<file path="config.mk">
export PLATFORM = asap7
export DESIGN_NAME = input_conditioner
export DESIGN_NICKNAME = d
export VERILOG_FILES = /design/src/rtl/tdc_pkg.sv /design/src/rtl/debounce_channel.sv /design/src/rtl/input_conditioner.sv
export SDC_FILE = /design/constraint.sdc
export NUM_CORES = 1
export LEC_CHECK = 0
export BUFFER_PORTS_ARGS = -buffer_cell BUFx2_ASAP7_75t_R
export CAP_MARGIN = 40
export CORE_UTILIZATION = 40
export CORNER = TC
export DETAILED_ROUTE_END_ITERATION = 8
export PLACE_DENSITY_LB_ADDON = 0.2
export SYNTH_ARGS = -nofsm -noshare
export SYNTH_HDL_FRONTEND = slang
export SYNTH_SLANG_ARGS = --single-unit
</file>
<file path="constraint.sdc">
# times in ps, capacitances in fF
create_clock -name clk -period 343 [get_ports clk]
set_input_delay 68.6 -clock clk [delete_from_list [all_inputs] [get_ports clk]]
set_output_delay 68.6 -clock clk [all_outputs]
set_load 2 [all_outputs]
</file>
<file path="src/rtl/tdc_pkg.sv">
// Shared constants for the input conditioner and its per-channel debouncer.
// The counter width helper keeps the terminal count representable.
package tdc_pkg;

  localparam int SYNC_STAGES_DEF = 2;
  localparam int DEBOUNCE_SIM    = 16;
  localparam int DEBOUNCE_BOARD  = 1000000;

  function automatic int cnt_width(input int cycles);
    return (cycles < 1) ? 1 : $clog2(cycles + 1);
  endfunction

endpackage

</file>
<file path="src/rtl/debounce_channel.sv">
// One button channel: synchroniser chain, stability counter, debounced level
// and single-cycle rise/fall strobes.
module debounce_channel
  import tdc_pkg::*;
#(
  parameter int SYNC_STAGES     = SYNC_STAGES_DEF,
  parameter int DEBOUNCE_CYCLES = DEBOUNCE_SIM
) (
  input  logic clk,
  input  logic rst_n,
  input  logic i_raw,
  output logic o_level,
  output logic o_rise,
  output logic o_fall
);

  localparam int CW = cnt_width(DEBOUNCE_CYCLES);
  localparam logic [CW-1:0] CNT_TERM = CW'(DEBOUNCE_CYCLES - 1);

  logic [SYNC_STAGES-1:0] r_sync;
  logic [CW-1:0]          r_cnt;
  logic                   r_level;
  logic                   r_rise;
  logic                   r_fall;
  logic                   w_sync_out;
  logic                   w_differs;
  logic                   w_accept;

  assign w_sync_out = r_sync[SYNC_STAGES-1];
  assign w_differs  = w_sync_out ^ r_level;
  assign w_accept   = w_differs && (r_cnt == CNT_TERM);

  always_ff @(posedge clk or negedge rst_n) begin
    if (!rst_n) begin
      r_sync <= '0;
    end else begin
      r_sync <= {r_sync[SYNC_STAGES-2:0], i_raw};
    end
  end

  // Any cycle that agrees with the current level restarts the stability run.
  always_ff @(posedge clk or negedge rst_n) begin
    if (!rst_n) begin
      r_cnt   <= '0;
      r_level <= 1'b0;
      r_rise  <= 1'b0;
      r_fall  <= 1'b0;
    end else begin
      r_rise <= 1'b0;
      r_fall <= 1'b0;
      if (!w_differs) begin
        r_cnt <= '0;
      end else if (w_accept) begin
        r_level <= w_sync_out;
        r_cnt   <= '0;
        r_rise  <= w_sync_out;
        r_fall  <= ~w_sync_out;
      end else begin
        r_cnt <= r_cnt + 1'b1;
      end
    end
  end

  assign o_level = r_level;
  assign o_rise  = r_rise;
  assign o_fall  = r_fall;

endmodule

</file>
<file path="src/rtl/input_conditioner.sv">
// Board button front end: N_IN independent debounce channels plus a combined
// change strobe for the downstream LED test logic.
module input_conditioner
  import tdc_pkg::*;
#(
  parameter int N_IN            = 5,
  parameter int SYNC_STAGES     = SYNC_STAGES_DEF,
  parameter int DEBOUNCE_CYCLES = DEBOUNCE_SIM
) (
  input  logic            clk,
  input  logic            rst_n,
  input  logic [N_IN-1:0] btn_raw,
  output logic [N_IN-1:0] btn_level,
  output logic [N_IN-1:0] btn_rise,
  output logic [N_IN-1:0] btn_fall,
  output logic            any_change
);

  for (genvar g = 0; g < N_IN; g++) begin : g_chan
    debounce_channel #(
      .SYNC_STAGES     (SYNC_STAGES),
      .DEBOUNCE_CYCLES (DEBOUNCE_CYCLES)
    ) u_chan (
      .clk     (clk),
      .rst_n   (rst_n),
      .i_raw   (btn_raw[g]),
      .o_level (btn_level[g]),
      .o_rise  (btn_rise[g]),
      .o_fall  (btn_fall[g])
    );
  end

  assign any_change = |(btn_rise | btn_fall);

endmodule

</file>
Word level (Yosys, flattened, before mapping)
Cells that the tools add are included.

Flip-flop bits (word level): 50. Bits in latches: 0. Bits in writable memories: 0. Memory bits (read-only): 0. Output and inout bits: 16. Logic and storage cells: 87. Memories kept: 0.

Add/sub/neg operators: 5. Multipliers: 0. Divide/modulo/power cells: 0. $lt $le $gt $ge: 0. Equal/unequal tests: 5. Shifts and indexed selects: 0. Mux-type cells: 30. Bitwise operators: 11. Reductions and logical operators: 11.

Operator list (number): 2-to-1 mux 5 bit (10); adder 5 x 1 -> 5 bit (second input constant) (5); equality test 5 x 4 -> 1 bit (second input constant) (5); 2-to-1 mux 1 bit (20); AND reduction 2 bit (5); logical AND 1 bit (5); NOT 1 bit (5); bitwise OR 5 bit (1); OR reduction 5 bit (1); bitwise XOR 1 bit (5).

Longest topological paths before layout
Gate-level depths: netlist of the first run.

Depth after elaboration: 4. Depth in mapped cells: 3. Depth with buffers taken out: 3.

By module
From an unflattened synthesis of the first run, not the netlist that was laid out.

Cells, all modules: 168. Area, all modules: 28.956 sq um.

Modules (own cells, without submodules): debounce_channel (times used 5, cells each 33, area each 5.730 sq um); input_conditioner (times used 1, cells each 3, area each 0.306 sq um).

Worst setup path after synthesis of the first run
No wires, ideal clock.

Path kind: flip-flop to output port. Start point: register g_chan[2].u_chan.r_rise. End point: output port any_change. Arrival: 128.3 ps. Slack: 146.1 ps. Stages on the path, launching flop included: 4. Buffers on the path: 0. Cell sequence: DFFASRHQNx1 -> AND4x1 -> AND4x1 -> INVx1.

Longest elaborated chain between the ends: 2.

Ends and longest elaborated chain: from (decl) (line debounce_channel.sv:23) `logic r_rise;`; from (signal assigned) (line debounce_channel.sv:56) `r_rise <= w_sync_out;`; bitwise OR 5 bit (line input_conditioner.sv:33) `assign any_change = |(btn_rise | btn_fall);`; OR reduction 5 bit (line input_conditioner.sv:33); to (decl) (line input_conditioner.sv:16) `output logic any_change`.

Every way passes these cells.

Worst setup path in the final report of the first run
Start point: register g_chan[1].u_chan.r_rise. End point: output port any_change.

Longest elaborated chain between the ends: 2.

Ends and longest elaborated chain (line): from (decl) (debounce_channel.sv:23); from (signal assigned) (debounce_channel.sv:56); bitwise OR 5 bit (input_conditioner.sv:33); OR reduction 5 bit (input_conditioner.sv:33).

Every way passes these cells.

==> results of run 1 <==
==> cells in the final DEF (no fill, tap or decap), drive strengths merged, types with 10 or more instances in the layout <==
cell type / netlist / layout
INV: 31 / 32
TIEHI: 1 / 50
AND2: 10 / 10
OR3: 10 / 10
XOR2: 10 / 10
BUF: 15 / 34
DFFASRHQN: 50 / 50
AND3: 25 / 25
==> power groups by stage <==
stage	Clock [W]	Sequential, W	Combinational (W)
global route	0.000100	0.000122	0.0000244
global placement	0	0.000125	0.0000218
CTS	0.0000963	0.000121	0.0000221
floorplan	0	0.000125	0.0000168
finish	0.0000937	0.000121	0.0000229
detailed placement	0	0.000125	0.0000220
==> layer usage <==
metal | up-vias | GRT usage | routed length, µm
M4 | 14 | 0.02236 | 27
M7 | - | 0 | 0
M1 | 639 | - | -
M3 | 53 | 0.08275 | 191
M6 | 0 | 0 | 0
M5 | 0 | 0.01800 | 12
M2 | 954 | 0.1024 | 165
==> logic make-up (layout without fill, tap and decap cells) <==
| logic type | after synthesis | count (layout) | share of synthesized area |
|---|---|---|---|
| DFF | 50 | 50 | 0.6326 |
| buffers and inverters | 46 | 66 | 0.08175 |
| AOI/OAI and AO/OA | 10 | 10 | 0.03650 |
| and+or+nand+nor | 63 | 63 | 0.1942 |
| xor gates and xnor gates | 10 | 10 | 0.05353 |
| other | 1 | 50 | 0.001460 |
==> state kept, by name, summed over array words and instances (netlist names) <==
register and flops:
g_chan.u_chan.o_level 5, g_chan.u_chan.r_cnt 25, g_chan.u_chan.r_sync 10, g_chan.u_chan.o_rise 5, g_chan.u_chan.o_fall 5
==> synthesized netlist by cell type <==
cell,number,area share
AND4x1,3,0.010
NAND2x1,5,0.015
AND3x2,10,0.034
OA21x2,5,0.017
OR4x2,3,0.012
OR3x1,10,0.029
XOR2x2,10,0.054
OAI21x1,5,0.019
OR4x1,2,0.0068
INVx1,31,0.045
AND2x2,10,0.029
NOR2x1,5,0.015
TIEHIx1,1,0.0015
DFFASRHQNx1,50,0.63
BUFx2,15,0.036
AND3x1,15,0.044
==> worst max-delay path by stage <==
stage	cells after the start	slack, ps	endpoint	startpoint
2_1_floorplan	3	146	any_change	g_chan[2].u_chan.o_rise
3_3_place_gp	4	125	any_change	g_chan[2].u_chan.o_rise
3_5_place_dp	4	123	any_change	g_chan[2].u_chan.o_rise
4_1_cts	4	51	any_change	g_chan[1].u_chan.o_rise
5_1_grt	4	44	any_change	g_chan[1].u_chan.o_fall
6_report	4	55	any_change	g_chan[1].u_chan.o_rise
==> final cells by class <==
class | instances | area (µm²) | share of cell area
Clock buffer | 7 | 0.7727 | 0.02169
Clock inverter | 1 | 0.07290 | 0.002046
Inverter | 31 | 1.356 | 0.03805
Multi-Input combinational cell | 83 | 8.515 | 0.2390
Sequential cell | 50 | 18.95 | 0.5319
Tap cell | 62 | 1.808 | 0.05074
Tie cell | 50 | 2.187 | 0.06137
Timing Repair Buffer | 27 | 1.968 | 0.05524
==> critical path, cell delays in order, from the launching register on <==
cell and delay [ps]:
DFFASRHQNx1 68, AND4x1 34, AND4x1 31, INVx1 8
BUFx2 21
==> stage by stage <==
| stage | std cells | utilization | cell area [µm²] | hold slack [ps] |
|---|---|---|---|---|
| after floorplan | 229 | - | 32.11 | 46.63 |
| after global placement | 298 | 0.4790 | 34.42 | 46.90 |
| after detailed placement | 298 | 0.4790 | 34.42 | 46.92 |
| after CTS | 306 | 0.4908 | 35.27 | 1.808 |
| after global routing | 311 | 0.4958 | 35.63 | 15.85 |
| final | 311 | 0.4958 | 35.63 | 20.70 |
==> results.txt, run 1 <==
Post-synthesis register bit count = 50
Comb pwr share = 0.096
Tcrit/Tclk final = 0.8394
First-pass GRT wire length = 652 µm
# IOs = 23
ANT nets after route = 0
Worst Setup End Kind = output port
Clk pwr share = 0.394
Slew Limit Fails = 0
Minimum clock period = 287.9 ps
Synth Cell Area = 29.96 µm²
Worst skew pair latency = 58 ps
Depth of the CTS H-tree = 2
Synth Instances = 180
Hold Path Depth = 2
NumNets Final = 255
Worst relative slew slack = 0.3358
Gr ovfl total = 0
Ys Warns = 1
DR iter-0 viols = 45
Vias per std cell = 5.338
Final hold vios = 0
Die footprint = 113.5 µm²
Crit Reg-Reg Endpoint = g_chan[3].u_chan.o_rise
Critical path class = reg2out
Critical Path AT = 219 ps
Worst reg2reg setup slack = 136 ps
Crit path required time = 274 ps
Worst slew pin tran = 212.5 ps
CP Launch Type = register
Initial Util = 0.4169
WL/cell = 1.280 µm
Drt pass-1 iters = 2
Filler Cell Count = 403
Clock Path Buffers = 2
Switching power share of the total = 0.3031
Number of global-route vias before repair = 1533
CTS sink count = 50
Register area share after synthesis = 0.6326
RSZ-0062 raised after global routing = no
Pwr Total = 0.0002377 W
Critical-path maximum fanout = 2
Die Width = 10.65 µm
Layout cell share with drive strength beyond 1 = 0.2932
Final worst slack = 55.10 ps
Hold Startpoint = btn_raw[2]
Global placer's final weighted congestion = 0.4930
Hold endpoint = g_chan[2].u_chan.r_sync[0]
Final wirelength = 398 µm
Largest net degree at the start of global routing = 51
Path depth of the worst reg2reg path = 3
Post-DP HPWL = 285.8 µm
Clock slew at reported path FFs = 46 ps
Core area = 71.86 µm²
Number of port buffers = 22
Die Ht = 10.65 µm
Netlist cell types = 16
Root Buffer = BUFx2
VDD IR max = 2.194 mV
Reg-to-reg critical path startpoint = g_chan[3].u_chan.r_cnt[0]
Internal power = 0.0001657 W
Power Density = 6672 nW/µm²
Status = finished clean
Endpoints failing setup = 0
Max cap viols = 0
CTS tree = built
Fmax = 3.473 GHz
P_sw = 0.00007206 W
Worst Hold Class = in2reg
# rows = 31
Leakage power = 22.24 nW
Register share of total power = 0.510
# DRC = 0
CTS Buf Count = 5
GR Util All Layers = 0.04553
Antenna cells = 0
Post-CTS sizing = 0
Setup Skew = 6.808 ps
Mean area per synthesized cell = 0.1665 µm²
Vias = 1660
Pre-CTS setup slack = 123.3 ps
Cts hold-fix bufs = 0
Post-CTS Setup Inserts = 0
Syn-to-layout area delta = 18.93%
Total Neg Setup Slack = 0 ps
Note: power is estimated with default switching activity, not from simulation.
==> run 2: changes to the inputs <==
Clock period 343 ps to 290 ps, I/O delays scaled along.
==> run 2 against run 1 <==
Net effect: critical path depth unchanged; first-iteration DRC count down 31%; power increased by 17%; largest cell class unchanged; cell count grew 0.32%; setup slack got worse by 42 ps; highest routed layer unchanged; clock skew fell by 1.0 ps; via count decreased by 4.0%; sequential share of layout area decreased by 0.17 points; global-route usage about the same; sequential power is 18% higher; die area stayed put; utilization is 0.16 points higher.
==> results.txt, run 2 (synthesis results as in run 1) <==
Worst reg2reg setup slack = 83 ps (-54 ps)
# rows = 31 (unchanged)
Path depth of the worst reg2reg path = 3 (unchanged)
DR iter-0 viols = 31 (-31%)
Final hold vios = 0 (unchanged)
Minimum clock period = 276.5 ps
Placed insts = 299 (+0.34%)
Worst relative slew slack = 0.6747 (+0.3388)
# DRC = 0 (unchanged)
Global placer's final weighted congestion = 0.4975 (+0.91%)
Critical-path maximum fanout = 2 (unchanged)
Crit path required time = 232 ps (-42 ps)
Critical Path Slowest Stage Cell = DFFASRHQNx1
Slew Limit Fails = 0 (unchanged)
Register name with the most flops = g_chan.u_chan.r_cnt
Number of global-route vias before repair = 1548 (+0.98%)
GR Util All Layers = 0.04594 (+0.0004101)
Most frequent cells in the layout = DFFASRHQNx1, TIEHIx1, BUFx2, INVx1, AND3x1
Final wirelength = 388 µm (-2.5%)
Syn-to-layout area delta = 19.32%
Worst path cell trace = AND4x1, AND4x1, INVx1, BUFx2
Status = finished clean
Worst Hold Class = in2async
# IOs = 23 (unchanged)
Worst slew pin tran = 104.1 ps (-108.4 ps)
Power Density = 7773 nW/µm² (+16%)
Clock slew at reported path FFs = 42 ps (-3 ps)
Endpoints failing setup = 0 (unchanged)
Die Ht = 10.65 µm (unchanged)
Core area = 71.86 µm² (unchanged)
CTS sink count = 50 (unchanged)
CP Launch Type = register
Top cell by count, worst path = AND4x1
Buf/Inv on CP = 2 (unchanged)
Fmax = 3.616 GHz
Leakage power = 22.36 nW (+0.58%)
Max reg flops = 25 (unchanged)
Die footprint = 113.5 µm² (unchanged)
Max cap viols = 0 (unchanged)
CP max stage delay = 68 ps (about the same)
Vias = 1594 (-4.0%)
Root Buffer = BUFx2
Biggest registers after layout = g_chan.u_chan.r_cnt (25), g_chan.u_chan.r_sync (10)
Critical Path AT = 219 ps (about the same)
Reg-to-reg critical path startpoint = g_chan[3].u_chan.r_cnt[0]
Clock Path Buffers = 2 (unchanged)
CTS Buf Count = 5 (unchanged)
ANT nets after route = 0 (unchanged)
NumNets Final = 256 (+0.39%)
Worst skew pair latency = 55 ps (-3 ps)
Critical path's top delay family = flip-flops
Total Neg Setup Slack = 0 ps (unchanged)
Die Width = 10.65 µm (unchanged)
Drt pass-1 iters = 3 (+1)
Crit Reg-Reg Endpoint = g_chan[3].u_chan.o_rise
WL/cell = 1.244 µm (-2.8%)
Tcrit/Tclk final = 0.9535
Antenna cells = 0 (unchanged)
Area of the multi-input gates = 8.515 µm² (unchanged)
CTS tree = built
First-pass GRT wire length = 658 µm (+0.92%)
Sequential cell area = 18.95 µm² (unchanged)
Depth of the CTS H-tree = 2 (unchanged)
Post-CTS Setup Inserts = 0 (unchanged)
VDD IR max = 2.290 mV (+4.4%)
Post-DP HPWL = 289.8 µm (+1.4%)
Vias per std cell = 5.109 (-4.3%)
Layout cell share with drive strength beyond 1 = 0.2960 (+0.002827)
Gr ovfl total = 0 (unchanged)
Filler Cell Count = 396 (-1.7%)
Largest net degree at the start of global routing = 29 (-43%)
Critical path class = reg2out
Worst Setup End Kind = output port
Post-Layout Cell Count = 312 (+0.32%)
Initial Util = 0.4169 (unchanged)
RSZ-0062 raised after global routing = no
Number of port buffers = 22 (unchanged)
Setup Skew = 5.788 ps (-1.020 ps)
## run 2: cell types whose count changed in the layout (fill, tap and decap cells not counted), sizes merged
cell and delta:
INV -1, BUF +2
## run 2: stage by stage
stage / area [µm²] / worst slack, ps / total power, W / util / hold slack [ps]
2_1_floorplan: 32.11 / 100.2 / 0.0001672 / - / 36.84
3_3_place_gp: 34.57 / 82.38 / 0.0001746 / 0.4810 / 46.85
3_5_place_dp: 34.57 / 80.71 / 0.0001749 / 0.4810 / 47.18
4_1_cts: 35.75 / 11.19 / 0.0002802 / 0.4975 / 8.785
5_1_grt: 35.75 / 0.5610 / 0.0002878 / 0.4975 / 5.354
6_report: 35.75 / 13.47 / 0.0002779 / 0.4975 / 9.502
## run 2: metal layers
layer  wire (µm)  global-route usage
M6             0                   0
M7             0                   0
M3           185             0.08553
M5            10             0.01913
M2           162              0.1040
M4            30             0.01839
## run 2: cell type report
| class | instances | area share |
|---|---|---|
| flip-flops and latches | 50 | 0.5302 |
| clock buffers | 8 | 0.02284 |
| inverters | 31 | 0.03793 |
| well taps | 62 | 0.05057 |
| repair buffers | 28 | 0.05914 |
| tie cells | 50 | 0.06117 |
| multi-input cells | 83 | 0.2382 |
## run 2: worst max-delay path by stage
stage | slack, ps | cells after the start | end | from
floorplan | 100 | 3 | g_chan[0].u_chan.o_fall | g_chan[0].u_chan.r_cnt[0]
global placement | 82 | 4 | any_change | g_chan[2].u_chan.o_rise
detailed placement | 81 | 4 | any_change | g_chan[2].u_chan.o_rise
CTS | 11 | 4 | any_change | g_chan[2].u_chan.o_rise
global route | 0.6 | 4 | any_change | g_chan[2].u_chan.o_rise
finish | 13 | 4 | any_change | g_chan[2].u_chan.o_rise
## run 2: timing repair
item / 4_1_cts / 5_1_grt
hold endpoints to repair: 5 / 0
hold buffers: 5 / 0
gates resized for setup: 0 / 0
## run 2: report_power, final
part           switching [W]  internal [W]  leakage [nW]  total (W)
Sequential        0.00000809      0.000135          7.66   0.000143
Clock              0.0000599     0.0000469         0.955   0.000107
Combinational      0.0000144     0.0000133          13.8  0.0000277
==> run 3: changes to the inputs <==
Clock period 290 ps to 250 ps, I/O delays scaled along.
==> run 3 against run 2 <==
Net effect: the run now ends with setup timing unresolved; die area is the same; critical path depth is the same; worst hold slack lost 6.1 ps; global-route usage grew 0.088 points; non-clock buffer count grew 6; count of clock-buffer cells in the layout shrank 2; clock skew shrank 0.25 ps; register-to-register slack lost 39 ps; utilization grew 0.39 points; largest cell class unchanged; largest power group unchanged.
==> results.txt, run 3 (synthesis results as in run 1) <==
Depth of the CTS H-tree = 2 (unchanged)
Final hold vios = 0 (unchanged)
Max reg flops = 25 (unchanged)
Core area = 71.86 µm² (unchanged)
First-pass GRT wire length = 680 µm (+3.3%)
GR Util All Layers = 0.04682 (+0.0008838)
Biggest registers after layout = g_chan.u_chan.r_cnt (25), g_chan.u_chan.r_sync (10)
Power Density = 8515 nW/µm² (+9.5%)
Die footprint = 113.5 µm² (unchanged)
Area post-placement = 34.57 µm² (unchanged)
Die Ht = 10.65 µm (unchanged)
WL/cell = 1.278 µm (+2.7%)
Slew Limit Fails = 0 (unchanged)
# rows = 31 (unchanged)
# DRC = 0 (unchanged)
Critical-path maximum fanout = 2 (unchanged)
Clock Path Buffers = 2 (unchanged)
Wire length on M4 = 33 µm (+10%)
Critical path class = reg2out
Drt pass-1 iters = 2 (-1)
Minimum clock period = 264.5 ps
Critical Path AT = 214 ps (-4 ps)
Leakage power = 22.82 nW (+2.1%)
Core Util, Final = 0.5013 (+0.003855)
Register name with the most flops = g_chan.u_chan.r_cnt
Status = complete, but fails checks
Tcrit/Tclk final = 1.058
Pwr Total = 0.0003068 W (+10%)
Number of port buffers = 22 (unchanged)
Layout cell share with drive strength beyond 1 = 0.3098 (+0.01380)
Root Buffer = BUFx2
Number of global-route vias before repair = 1562 (+0.90%)
RSZ-0062 raised after global routing = yes
Global placer's final weighted congestion = 0.5333 (+7.2%)
Post-DP HPWL = 296.8 µm (+2.4%)
Die Width = 10.65 µm (unchanged)
Vias = 1692 (+6.1%)
DR iter-0 viols = 29 (-6.5%)
Worst relative slew slack = 0.7025 (+0.02781)
Crit path required time = 200 ps (-32 ps)
VDD IR max = 2.639 mV (+15%)
Clock slew at reported path FFs = 44 ps (+2 ps)
Gr ovfl total = 0 (unchanged)
Comb pwr share = 0.109 (+0.009)
Worst reg2reg setup slack = 44 ps (-39 ps)
Failing checks = setup timing
Worst Setup End Kind = output port
P_sw = 0.00009801 W (+19%)
Internal power = 0.0002087 W (+6.8%)
CTS sink count = 50 (unchanged)
Syn-to-layout area delta = 20.24%
Pre-CTS setup slack = 49.47 ps (-31.24 ps)
M2 WL = 164 µm (+1.2%)
Total Neg Setup Slack = -14.48 ps (-14.48 ps)
Worst Hold Class = in2reg
Worst slew pin tran = 95.21 ps (-8.898 ps)
Endpoints failing setup = 1 (+1)
CP Launch Type = register
CTS Buf Count = 5 (unchanged)
Vias per std cell = 5.338 (+4.5%)
Switching power share of the total = 0.3195 (+0.02297)
Fmax = 3.781 GHz
Final wirelength = 405 µm (+4.4%)
Initial Util = 0.4169 (unchanged)
Final worst slack = -14.48 ps (-27.95 ps)
CTS tree = built
Register share of total power = 0.542 (+0.026)
Max cap viols = 0 (unchanged)
ANT nets after route = 0 (unchanged)
Most frequent cells in the layout = DFFASRHQNx1, TIEHIx1, BUFx2, INVx1, AND3x1
Cell area after layout = 36.03 µm² (+0.77%)
WL M3 = 193 µm (+4.3%)
NumNets Final = 262 (+2.3%)
Worst skew pair latency = 56 ps (about the same)
Setup Skew = 5.534 ps (-0.2544 ps)
# IOs = 23 (unchanged)
Clk pwr share = 0.349 (-0.035)
Largest net degree at the start of global routing = 31 (+6.9%)
Antenna cells = 0 (unchanged)
-- run 3: changes by cell type in the layout (fill, tap and decap cells not counted) --
cell and delta:
BUFx2 +2, BUFx3 +3, BUFx10 -1, INVx3 +1
-- run 3: per-stage QoR --
stage                     hold WS, ps  std cells
after floorplan                 28.84        229
after global placement          46.86        299
after detailed placement        46.91        299
after CTS                       1.721        314
after global routing           0.1831        317
final                           3.420        317
-- run 3: final timing paths --
kind / start / to / depth (start not counted)
worst max-delay path: g_chan[2].u_chan.o_rise / any_change / 4
worst min-delay path: btn_raw[2] / g_chan[2].u_chan.r_sync[0] / 2
worst max register to register: g_chan[0].u_chan.r_cnt[0] / g_chan[0].u_chan.o_rise / 3
worst min register to register: g_chan[4].u_chan.r_sync[0] / g_chan[4].u_chan.r_sync[1] / 1
max in group asynchronous: rst_n / g_chan[0].u_chan.o_rise / 3
min in group asynchronous: rst_n / g_chan[2].u_chan.r_sync[0] / 2
-- run 3: cell type report --
cell class | count | area (µm²)
fillers | 399 | 35.84
flip-flops and latches | 50 | 18.95
multi-input cells | 83 | 8.515
repair buffers | 34 | 2.595
tie cells | 50 | 2.187
well taps | 62 | 1.808
inverters | 31 | 1.356
clock buffers | 6 | 0.5395
clock inverters | 1 | 0.07290
-- run 3: power groups by stage --
stage	clock network [W]	registers, W	logic, W
after floorplan	0	0.000171	0.0000231
after global placement	0	0.000172	0.0000308
after detailed placement	0	0.000172	0.0000310
after CTS	0.000108	0.000166	0.0000326
after global routing	0.000114	0.000167	0.0000356
final	0.000107	0.000166	0.0000334
-- run 3: layer usage --
| layer | global-route usage | vias up | part of all wire |
|---|---|---|---|
| M7 | 0 | - | 0 |
| M3 | 0.09025 | 68 | 0.48 |
| M4 | 0.02019 | 14 | 0.081 |
| M1 | - | 652 | - |
| M6 | 0 | 0 | 0 |
| M2 | 0.1042 | 958 | 0.40 |
| M5 | 0.01575 | 0 | 0.030 |
-- run 3: worst max-delay path, stage by stage (launching register included) --
cell,delay (ps)
DFFASRHQNx1,67
AND4x1,33
AND4x1,31
INVx1,8
BUFx3,19
-- run 3: timing repair --
| action | CTS | global route |
|---|---|---|
| pin swaps | 2 | 0 |
| setup buffers | 2 | 0 |
| setup endpoints to repair | 1 | 1 |
| resized for setup | 1 | 0 |
| endpoints found under the hold margin | 15 | 3 |
| hold buffers | 6 | 3 |
